File: src/rtl/slc_sf_arb.sv
// slc_sf_arb: response-priority arbiter with request starvation guard,
// feeding a single-entry issue register in front of the SLC/SF lookup port.

package slc_sf_arb_pkg;

  typedef struct packed {
    logic [7:0]  txn_id;
    logic [5:0]  opcode;
    logic [15:0] addr;
    logic        ExpCompAck;
  } reqflit_t;

  typedef struct packed {
    logic [7:0] txn_id;
    logic [3:0] opcode;
    logic [7:0] dbid;
  } rspflit_t;

endpackage

module slc_sf_arb
  import slc_sf_arb_pkg::*;
#(
  parameter int STARVE_LIMIT = 4,
  parameter int CNT_W        = 16
) (
  input  logic             clock,
  input  logic             reset,
  input  logic             req_valid,
  input  reqflit_t         req_flit,
  output logic             req_ready,
  input  logic             rsp_valid,
  input  rspflit_t         rsp_flit,
  output logic             rsp_ready,
  input  logic             pocq_full,
  output logic             out_valid,
  output logic             out_sel,
  output reqflit_t         out_req,
  output rspflit_t         out_rsp,
  input  logic             out_ready,
  output logic [CNT_W-1:0] grant_cnt_req,
  output logic [CNT_W-1:0] grant_cnt_rsp
);

  localparam int              SC_W  = $clog2(STARVE_LIMIT + 1);
  localparam logic [SC_W-1:0] LIMIT = SC_W'(STARVE_LIMIT);

  typedef enum logic {
    RSP_PRI = 1'b0,
    REQ_PRI = 1'b1
  } arb_state_t;

  logic [SC_W-1:0] starve_cnt;
  logic [SC_W-1:0] starve_nxt;
  arb_state_t      state;
  logic            can_load;
  logic            req_elig;
  logic            rsp_elig;
  logic            gnt_req;
  logic            gnt_rsp;

  // Starvation counter register; the arbitration state is derived from it.
  always_ff @(posedge clock) begin
    if (reset) starve_cnt <= '0;
    else       starve_cnt <= starve_nxt;
  end

  // Next starvation count: clear when the request wins or is not contending,
  // count lost contests saturating at the limit, otherwise hold.
  always_comb begin
    starve_nxt = starve_cnt;
    if (gnt_req || !req_elig)
      starve_nxt = '0;
    else if (gnt_rsp && can_load)
      starve_nxt = (starve_cnt == LIMIT) ? starve_cnt : starve_cnt + SC_W'(1);
  end

  // Eligibility, priority state and grants; reset suppresses both grants.
  always_comb begin
    can_load  = !out_valid || out_ready;
    req_elig  = req_valid && !(req_flit.ExpCompAck && pocq_full);
    rsp_elig  = rsp_valid;
    state     = (starve_cnt == LIMIT) ? REQ_PRI : RSP_PRI;
    gnt_rsp   = !reset && can_load && rsp_elig && (!req_elig || state == RSP_PRI);
    gnt_req   = !reset && can_load && req_elig && !gnt_rsp;
    req_ready = gnt_req;
    rsp_ready = gnt_rsp;
  end

  // Issue register: load the winner, or drain when taken with no new grant.
  always_ff @(posedge clock) begin
    if (reset) begin
      out_valid <= 1'b0;
      out_sel   <= 1'b0;
      out_req   <= '0;
      out_rsp   <= '0;
    end else if (gnt_req) begin
      out_valid <= 1'b1;
      out_sel   <= 1'b0;
      out_req   <= req_flit;
    end else if (gnt_rsp) begin
      out_valid <= 1'b1;
      out_sel   <= 1'b1;
      out_rsp   <= rsp_flit;
    end else if (out_ready) begin
      out_valid <= 1'b0;
    end
  end

  // Wrapping grant performance counters.
  always_ff @(posedge clock) begin
    if (reset) begin
      grant_cnt_req <= '0;
      grant_cnt_rsp <= '0;
    end else begin
      if (gnt_req) grant_cnt_req <= grant_cnt_req + CNT_W'(1);
      if (gnt_rsp) grant_cnt_rsp <= grant_cnt_rsp + CNT_W'(1);
    end
  end

endmodule

File: config.mk
export PLATFORM = ihp-sg13g2
export DESIGN_NAME = slc_sf_arb
export DESIGN_NICKNAME = d
export VERILOG_FILES = /design/src/rtl/slc_sf_arb.sv
export SDC_FILE = /design/constraint.sdc
export NUM_CORES = 1
export LEC_CHECK = 0
export ABC_AREA = 1
export BUFFER_PORTS_ARGS = -buffer_cell sg13g2_buf_4
export CORE_ASPECT_RATIO = 0.7
export CORE_UTILIZATION = 46
export DETAILED_ROUTE_END_ITERATION = 12
export PLACE_DENSITY_LB_ADDON = 0.2
export SETUP_SLACK_MARGIN = 0.05
export SLEW_MARGIN = 20
export SYNTH_ARGS = -nofsm -noshare
export SYNTH_HDL_FRONTEND = slang
export SYNTH_SLANG_ARGS = --single-unit
File: constraint.sdc
create_clock -name clock -period 1.3 [get_ports clock]
set_input_delay 0.065 -clock clock [delete_from_list [all_inputs] [get_ports clock]]
set_output_delay 0.065 -clock clock [all_outputs]
set_load 0.02 [all_outputs]
==> flow_summary.json, run 1 <==
{
  "start_util_pct": 48.4,
  "dieArea_mm2": 0.0251,
  "numCtsBuffers": 17,
  "postRouteAntennaNets": 0,
  "path_clk_slew_ns": 0.03,
  "numPortBuffers": 143,
  "skew_ns": 0.00885,
  "min_path_cells": 3,
  "ys_seq_area_share_pct": 61.9,
  "drive_above_1_share_pct": 29.6,
  "hold_end": "out_req[0]",
  "yosys_warnings": 1,
  "fp.dieW_um": 182,
  "cts_tree": "built",
  "dp_hpwl_mm": 13.2,
  "rows": 26,
  "nWellTaps": 0,
  "tightest_slew_ns": 0.199,
  "fillers": 461,
  "cap_violations": 0,
  "nets": 845,
  "final_common_cell": "buf_4",
  "ir_drop_mv": 19.5,
  "multiInputGateArea_mm2": 0.00220,
  "power.density_mw_per_mm2": 595,
  "routedWlPerCell_um": 25.1,
  "slew_viol_final": 0,
  "cp_top_family": "simple AND/OR/NAND/NOR gates",
  "most-common-layout-cells": "146 x buf_4, 88 x tiehi, 78 x inv_1, 78 x dfrbpq_1, 73 x buf_1",
  "clock_path_buffers": 2,
  "drv_fanout": 1,
  "dpl.cell_count": 699,
  "ios": 144,
  "routed_wl_mm": 20.0,
  "startpoint": "out_valid",
  "worstHoldPathType": "input pin to register",
  "netlist_area_mm2": 0.00696,
  "drc": 0,
  "diodes": 0,
  "first_global_vias": 4266,
  "grt_max_degree": 17,
  "power.leakage_nw": 271,
  "cp_slowest_cell": "dfrbpq_2",
  "grt-ovfl-total": 0,
  "crit_arrival_ns": 1.60,
  "viasPerCell": 5.07,
  "post-route-min-period_ns": 1.43,
  "dr.pass1.iters": 4,
  "finalHoldViolCount": 0,
  "syn_inst": 420,
  "clkLatencyLatePin_ns": 0.30,
  "root_buffer": "buf_8",
  "slew_headroom_pct": 92.1,
  "synth-seq-cells": 88,
  "crit_buf_inv": 2,
  "violations": "fanout limit, setup timing",
  "grt_antenna_before_repair": 0,
  "cp_slowest_stage_delay_ns": 0.18,
  "p_total_mw": 7.26,
  "critPathCaptureType": "register",
  "cp-start-kind": "register",
  "fp.coreArea_mm2": 0.0144,
  "clock-sinks": 88,
  "seq_area_mm2": 0.00433,
  "place.gp.congestion": 0.524,
  "vias": 4055,
  "finalCritPeriodShare_pct": 110,
  "hp-start": "req_flit[0]",
  "htreeDepth": 4,
  "grt_setup_unrepaired": "true",
  "r2r_slack_ns": -0.13,
  "final_cells": 800,
  "ys_types": 19,
  "area_growth_pct": 75.4,
  "syn_area_per_cell_um2": 16.6,
  "grt_pass1_wl_mm": 29.9,
  "timing.rr.start": "out_valid",
  "critPathRequiredTime_ns": 1.46,
  "grt.total_usage_pct": 10.5,
  "timing.final.ws_setup_ns": -0.135,
  "fmax_ghz": 0.697,
  "die_y_um": 138,
  "rr_worst_depth": 10,
  "worstSetupPathType": "register to register",
  "drtIter0Drc": 288,
  "crit_path_max_fanout": 4,
  "status": "complete, but fails checks",
  "crit_chain": "inv_2 > o21ai_1 > nor2_2 > nand4_1 > nor3_2 > nand3_1 > nor3_2 > buf_1 > o21ai_1 > nor2b_1",
  "rr_endpoint": "grant_cnt_req[14]",
  "setup_viol": 13
}
[metrics by stage]
| step | worst slack, ns | cell area, um^2 | hold slack, ns | setup TNS (ns) | util (%) |
|---|---|---|---|---|---|
| after floorplan | 0.00503 | 7620 | 0.176 | 0 | - |
| after global placement | -0.00406 | 10100 | 0.240 | -0.00406 | 70.2 |
| after detailed placement | -0.133 | 10100 | 0.243 | -0.621 | 70.2 |
| after CTS | -0.0507 | 12000 | 0.0128 | -0.185 | 83.3 |
| after global routing | -0.203 | 12200 | 0.0233 | -2.09 | 84.9 |
| final | -0.135 | 12200 | 0.0284 | -1.09 | 84.9 |
[final cells by class]
class / count / area share (%)
clock buffers: 23 / 6.49
clock inverters: 8 / 0.357
inverters: 77 / 3.63
multi-input cells: 233 / 18.0
flip-flops and latches: 88 / 35.5
tie cells: 88 / 5.23
repair buffers: 283 / 30.8
[synthesized netlist by cell type]
library cell  instances  area share [%]
and2_1                2            0.26
nand2_2               2            0.31
inv_1                76             5.9
tiehi                 1            0.10
nor2_2                3            0.47
inv_2                 1            0.10
xnor2_1               1            0.21
nor2b_1              11             1.4
nor3_2                5             1.2
o21ai_1              55             7.2
buf_1                21             2.2
nand2b_1              1            0.13
a21oi_1              38             5.0
dfrbpq_1             88              62
nand3_1              24             3.1
nor2_1               37             3.9
nand4_1               4            0.63
nand2_1              20             2.1
nor3_1               30             3.9
[registers in the layout (all words and copies together) (netlist names)]
signal         cells
grant_cnt_req     16
out_req           31
out_sel            1
out_rsp           20
grant_cnt_rsp     16
starve_cnt         3
out_valid          1
[repair_timing]
action                                  4_1_cts  5_1_grt
setup buffers                                16       12
pin swaps                                    11       12
gates resized for setup                      22       38
endpoints found under the setup margin       24       47
endpoints found under the hold margin        50        0
hold buffers                                 50        0
[power by group]
part	switching (mW)	internal (mW)
Combinational	0.291	0.326
Sequential	0.0387	3.78
Clock	0.912	1.91
Total	1.24	6.02
[worst register-to-register path, stage by stage (launching register included)]
cell	delay [ns]
dfrbpq_2	0.18
inv_2	0.03
o21ai_1	0.11
nor2_2	0.10
nand4_1	0.17
nor3_2	0.11
nand3_1	0.18
nor3_2	0.16
buf_1	0.12
o21ai_1	0.07
nor2b_1	0.08
[layer usage]
layer / track usage, % / routed length (um) / vias to the layer above / part of all wire [%]
Metal3: 15.5 / 8160 / 85 / 41
Metal5: 0 / 0 / - / 0
Metal2: 27.0 / 11100 / 1880 / 55
Metal1: - / - / 2090 / -
Metal4: 1.04 / 785 / 0 / 3.9
[how the worst max path moves through the flow]
stage,slack [ns],endpoint,cells past startpoint
CTS,-0.05,grant_cnt_req[14],10
global route,-0.20,grant_cnt_rsp[14],13
global placement,-0.004,out_rsp[17],10
detailed placement,-0.13,out_rsp[3],10
finish,-0.13,grant_cnt_req[14],10
floorplan,0.005,grant_cnt_req[13],10
[cells by family after synthesis]
family	count (synthesis)	share of synthesized area (%)
simple gates	139	17.4
buf+inv	98	8.24
compound gates	93	12.1
flops	88	61.9
xor+xnor	1	0.209
other cells	1	0.104
Power figures use the tool's default switching activity.
==> run 2: changes to the inputs <==
==> constraint.sdc (replaced) <==
create_clock -name clock -period 1.3 [get_ports clock]
set_input_delay 0.065 -clock clock [delete_from_list [all_inputs] [get_ports clock]]
set_output_delay 0.065 -clock clock [all_outputs]
set_load 0.05 [all_outputs]
==> flow_summary.json, run 2 (synthesis gave the netlist of run 1 again) <==
{
  "status": "complete, but fails checks",
  "violations": "fanout limit, setup timing",
  "final_common_cell": "buf_4",
  "slew_headroom_pct": 91.8,
  "worstSetupPathType": "register to register",
  "timing.rr.start": "starve_cnt[1]",
  "dieArea_mm2": 0.0251,
  "routed_wl_mm": 19.8,
  "critPathCaptureType": "register",
  "fillers": 480,
  "tightest_slew_ns": 0.207,
  "finalHoldViolCount": 0,
  "crit_chain": "nor3_2 > nand2_2 > nand2_2 > nand4_1 > nor3_2 > nand3_1 > buf_2 > nor3_2 > buf_1 > nand3_1 > nand2_1 > nor2b_1",
  "root_buffer": "buf_8",
  "multiInputGateArea_mm2": 0.00219,
  "drv_fanout": 1,
  "grt_antenna_before_repair": 0,
  "seq_area_mm2": 0.00433,
  "grt_max_degree": 17,
  "area_growth_pct": 76.2,
  "cp_slowest_cell": "dfrbpq_1",
  "worstHoldPathType": "input pin to register",
  "path_clk_slew_ns": 0.03,
  "grt_setup_unrepaired": "true",
  "skew_ns": 0.00385,
  "nets": 845,
  "drive_above_1_share_pct": 29.8,
  "r2r_slack_ns": -0.16,
  "final_cells": 801,
  "drtIter0Drc": 274,
  "clkLatencyLatePin_ns": 0.29,
  "crit_arrival_ns": 1.64,
  "most-common-layout-cells": "144 x buf_4, 88 x tiehi, 77 x inv_1, 77 x dfrbpq_1, 72 x buf_1",
  "place.gp.congestion": 0.529,
  "top_regs": "out_req x31, out_rsp x20",
  "crit_path_end": "grant_cnt_req[15]",
  "routedWlPerCell_um": 24.7,
  "crit_path_max_fanout": 4,
  "rr_endpoint": "grant_cnt_req[15]",
  "dpl.cell_count": 694,
  "postRouteAntennaNets": 0,
  "timing.final.ws_setup_ns": -0.164,
  "cts_tree": "built",
  "critPathRequiredTime_ns": 1.48,
  "fmax_ghz": 0.683,
  "start_util_pct": 48.4,
  "ir_drop_mv": 12.9,
  "vias": 4056,
  "first_global_vias": 4131,
  "fp.dieW_um": 182,
  "post-route-min-period_ns": 1.46,
  "die_y_um": 138,
  "cp-start-kind": "register",
  "fp.coreArea_mm2": 0.0144,
  "grt_pass1_wl_mm": 29.2,
  "setup_viol": 10,
  "grt.total_usage_pct": 10.3,
  "power.leakage_nw": 265,
  "fin_util_pct": 85.2,
  "startpoint": "starve_cnt[1]",
  "rows": 26,
  "min_path_cells": 4,
  "crit_path_frequent_cell": "nor3_2",
  "clock_path_buffers": 2,
  "numCtsBuffers": 17,
  "dr.pass1.iters": 4,
  "power.density_mw_per_mm2": 599,
  "diodes": 0,
  "rr_worst_depth": 12,
  "finalCritPeriodShare_pct": 113,
  "cap_violations": 0,
  "ios": 144,
  "htreeDepth": 4,
  "viasPerCell": 5.06,
  "largest_register_ffs": 31,
  "dp_hpwl_mm": 13.1,
  "clock-sinks": 88,
  "regMostFlops": "out_req",
  "slew_viol_final": 0,
  "grt-ovfl-total": 0,
  "nWellTaps": 0,
  "cp_slowest_stage_delay_ns": 0.19,
  "numPortBuffers": 143,
  "drc": 0
}
## run 2: critical path: cells and delay by family, from the launching register on
kind | cells | cell delay [ns]
buf+inv | 2 | 0.22
simple gates | 10 | 0.94
flops | 1 | 0.19
## run 2: worst min path at each step
stage | startpoint | endpoint | slack (ns)
2_1_floorplan | rsp_flit[10] | out_rsp[10] | 0.18
3_3_place_gp | rsp_flit[4] | out_rsp[4] | 0.24
3_5_place_dp | rsp_flit[14] | out_rsp[14] | 0.24
4_1_cts | req_flit[21] | out_req[21] | 0.003
5_1_grt | out_ready | out_valid | 0.03
6_report | out_ready | out_valid | 0.04
## run 2: layout make-up
class | instances | area share [%]
tie | 88 | 5.21
clock buffer | 24 | 6.52
sequential | 88 | 35.3
clock inverter | 8 | 0.355
timing repair buffer | 283 | 31.0
inverter | 77 | 3.71
multi-input combinational | 233 | 17.9
## run 2: repair_timing
item / CTS / global route
gates cloned: 0 / 0
gates resized for setup: 23 / 46
pin swaps: 14 / 13
setup endpoints to repair: 28 / 47
hold buffers: 51 / 0
setup buffers: 14 / 14
endpoints found under the hold margin: 51 / 0
## run 2: per-stage QoR
stage / total power [mW] / instance area, um^2 / hold WS (ns) / setup slack [ns] / setup TNS, ns
6_report: 7.35 / 12300 / 0.0412 / -0.164 / -0.910
3_3_place_gp: 4.40 / 10000 / 0.239 / -0.0144 / -0.0204
3_5_place_dp: 4.41 / 10000 / 0.243 / -0.0932 / -0.663
2_1_floorplan: 4.13 / 7620 / 0.176 / -0.0554 / -0.239
5_1_grt: 7.54 / 12300 / 0.0255 / -0.326 / -2.25
4_1_cts: 7.32 / 11900 / 0.00348 / -0.0503 / -0.251
## run 2: routing by layer
layer / global-route usage (%) / routed length, um / vias to the layer above
Metal1: - / - / 2085
Metal2: 27.3 / 11200 / 1843
Metal3: 15.1 / 7920 / 124
Metal4: 0.0357 / 669 / 4
Metal5: 0 / 26 / -
## run 2: power breakdown
part           internal (mW)  switching (mW)
clock                   1.92           0.881
sequential              3.78          0.0357
combinational          0.340           0.390
==> run 3: changes to the inputs <==
--- a/config.mk
+++ b/config.mk
@@ -10,6 +10,7 @@
 export CORE_ASPECT_RATIO = 0.7
 export CORE_UTILIZATION = 46
 export DETAILED_ROUTE_END_ITERATION = 12
+export GPL_TIMING_DRIVEN = 0
 export PLACE_DENSITY_LB_ADDON = 0.2
 export SETUP_SLACK_MARGIN = 0.05
 export SLEW_MARGIN = 20
==> flow_summary.json, run 3 (synthesis gave the netlist of run 1 again) <==
{
  "status": "complete, but fails checks",
  "violations": "fanout limit, setup timing",
  "numCtsBuffers": 17,
  "place_worst_setup_slack_ns": -0.286,
  "drc": 0,
  "worstHoldPathType": "input pin to register",
  "fp.dieW_um": 182,
  "dr_wl_metal4_um": 936,
  "drv_fanout": 1,
  "final_common_cell": "buf_4",
  "ir_drop_mv": 10.3,
  "setup_viol": 28,
  "clkLatencyLatePin_ns": 0.29,
  "viasPerCell": 5.09,
  "grt_setup_unrepaired": "true",
  "most-common-layout-cells": "147 x buf_4, 88 x tiehi, 79 x inv_1, 76 x dfrbpq_1, 62 x buf_1",
  "cts_tree": "built",
  "critPathRequiredTime_ns": 1.47,
  "slew_headroom_pct": 91.2,
  "slew_viol_final": 0,
  "worstSetupPathType": "register to register",
  "first_global_vias": 4028,
  "dr_wl_metal3_mm": 8.41,
  "routed_wl_mm": 20.7,
  "htreeDepth": 4,
  "nets": 841,
  "power.leakage_nw": 261,
  "nWellTaps": 0,
  "power.density_mw_per_mm2": 598,
  "rows": 26,
  "post-route-min-period_ns": 1.51,
  "numPortBuffers": 143,
  "crit_path_max_fanout": 4,
  "clock_power_share_pct": 38.0,
  "ios": 144,
  "cap_violations": 0,
  "tightest_slew_ns": 0.220,
  "grt-ovfl-total": 0,
  "cp-start-kind": "register",
  "diodes": 0,
  "fp.coreArea_mm2": 0.0144,
  "combinationalPowerShare_pct": 10.2,
  "routedWlPerCell_um": 25.9,
  "vias": 4058,
  "place.gp.congestion": 0.533,
  "p_seq_share_pct": 51.8,
  "wl_metal2_mm": 11.3,
  "path_clk_slew_ns": 0.03,
  "finalCritPeriodShare_pct": 116,
  "clock_path_buffers": 2,
  "critPathCaptureType": "register",
  "largest_register_ffs": 31,
  "grt.total_usage_pct": 10.4,
  "fillers": 477,
  "area_growth_pct": 77.4,
  "skew_ns": 0.00609,
  "die_y_um": 138,
  "swShare_pct": 17.9,
  "drive_above_1_share_pct": 31.7,
  "postRouteAntennaNets": 0,
  "dieArea_mm2": 0.0251,
  "finalHoldViolCount": 0,
  "top_regs": "out_req x31, out_rsp x20",
  "grt_pass1_wl_mm": 29.5,
  "start_util_pct": 48.4,
  "grt_antenna_before_repair": 0,
  "p_sw_mw": 1.33,
  "intPower_mw": 6.06,
  "root_buffer": "buf_8",
  "regMostFlops": "out_req",
  "drtIter0Drc": 254,
  "timing.hold.ws_ns": 0.00424,
  "dp_hpwl_mm": 13.3,
  "timing.final.ws_setup_ns": -0.212,
  "dr.pass1.iters": 4,
  "crit_arrival_ns": 1.69,
  "fmax_ghz": 0.662,
  "grt_max_degree": 17,
  "clock-sinks": 88
}
==> run 3: changes by cell type in the layout (fill, tap and decap cells not counted), moves of 2 or more <==
cell / change
buf_8: +13
buf_2: -4
nor2b_2: +2
nor3_2: +2
inv_2: -2
nor2_1: -2
nor2b_1: -2
nor2_2: +2
dlygate4sd3_1: -3
nor3_1: -2
buf_16: -3
buf_4: +3
inv_1: +2
buf_1: -10
==> run 3: through the flow <==
stage | cell area (um^2) | utilization (%) | power (mW) | std cells | TNS [ns]
floorplan | 7620 | - | 4.13 | 507 | -0.239
global placement | 9700 | 67.4 | 4.38 | 650 | -1.43
detailed placement | 9850 | 68.5 | 4.41 | 671 | -8.48
CTS | 12000 | 83.2 | 7.36 | 779 | -0.829
global route | 12300 | 85.8 | 7.56 | 797 | -5.92
finish | 12300 | 85.8 | 7.38 | 797 | -2.18
==> run 3: worst paths after layout <==
path / slack, ns / depth (start not counted) / startpoint / end
worst max register to register: -0.21 / 12 / starve_cnt[2] / grant_cnt_req[15]
worst min register to register: 0.29 / 2 / out_req[0] / out_req[0]
worst min-delay path: 0.004 / 3 / req_flit[12] / out_req[12]
worst max-delay path: -0.21 / 12 / starve_cnt[2] / grant_cnt_req[15]
==> run 3: layout make-up <==
class	count	area, um^2	area share (%)
multi-input cells	233	2220	18.0
clock inverters	8	43.5	0.353
plain buffers	20	225	1.82
flip-flops and latches	88	4330	35.1
inverters	77	445	3.60
tie cells	88	639	5.17
clock buffers	24	800	6.48
repair buffers	259	3640	29.5
==> run 3: metal layers <==
| metal | up-vias | global-route usage (%) | share of wire [%] |
|---|---|---|---|
| Metal1 | 2083 | - | - |
| Metal2 | 1840 | 27.0 | 55 |
| Metal3 | 131 | 15.5 | 41 |
| Metal4 | 4 | 0.446 | 4.5 |
| Metal5 | - | 0 | 0.044 |
==> run 3: power groups by stage <==
stage | combinational [mW] | sequential (mW) | clock [mW]
after floorplan | 0.140 | 3.99 | 0
after global placement | 0.536 | 3.85 | 0
after detailed placement | 0.561 | 3.85 | 0
after CTS | 0.709 | 3.82 | 2.84
after global routing | 0.799 | 3.83 | 2.94
final | 0.754 | 3.82 | 2.81
==> run 3: repair_timing <==
action	4_1_cts	5_1_grt
endpoints found under the hold margin	48	0
endpoints found under the setup margin	66	82
hold buffers	48	0
resized for setup	56	47
setup buffers	30	19
pin swaps	18	17
==> run 3: critical path, cell delays in order (launching register included) <==
cell      delay [ns]
dfrbpq_1        0.19
inv_2           0.04
nor3_2          0.09
nand2_2         0.07
nand2_2         0.04
nand4_1         0.18
nor3_2          0.12
nand3_1         0.18
nor3_2          0.18
buf_1           0.12
nand3_1         0.09
nand2_1         0.06
nor2b_1         0.04
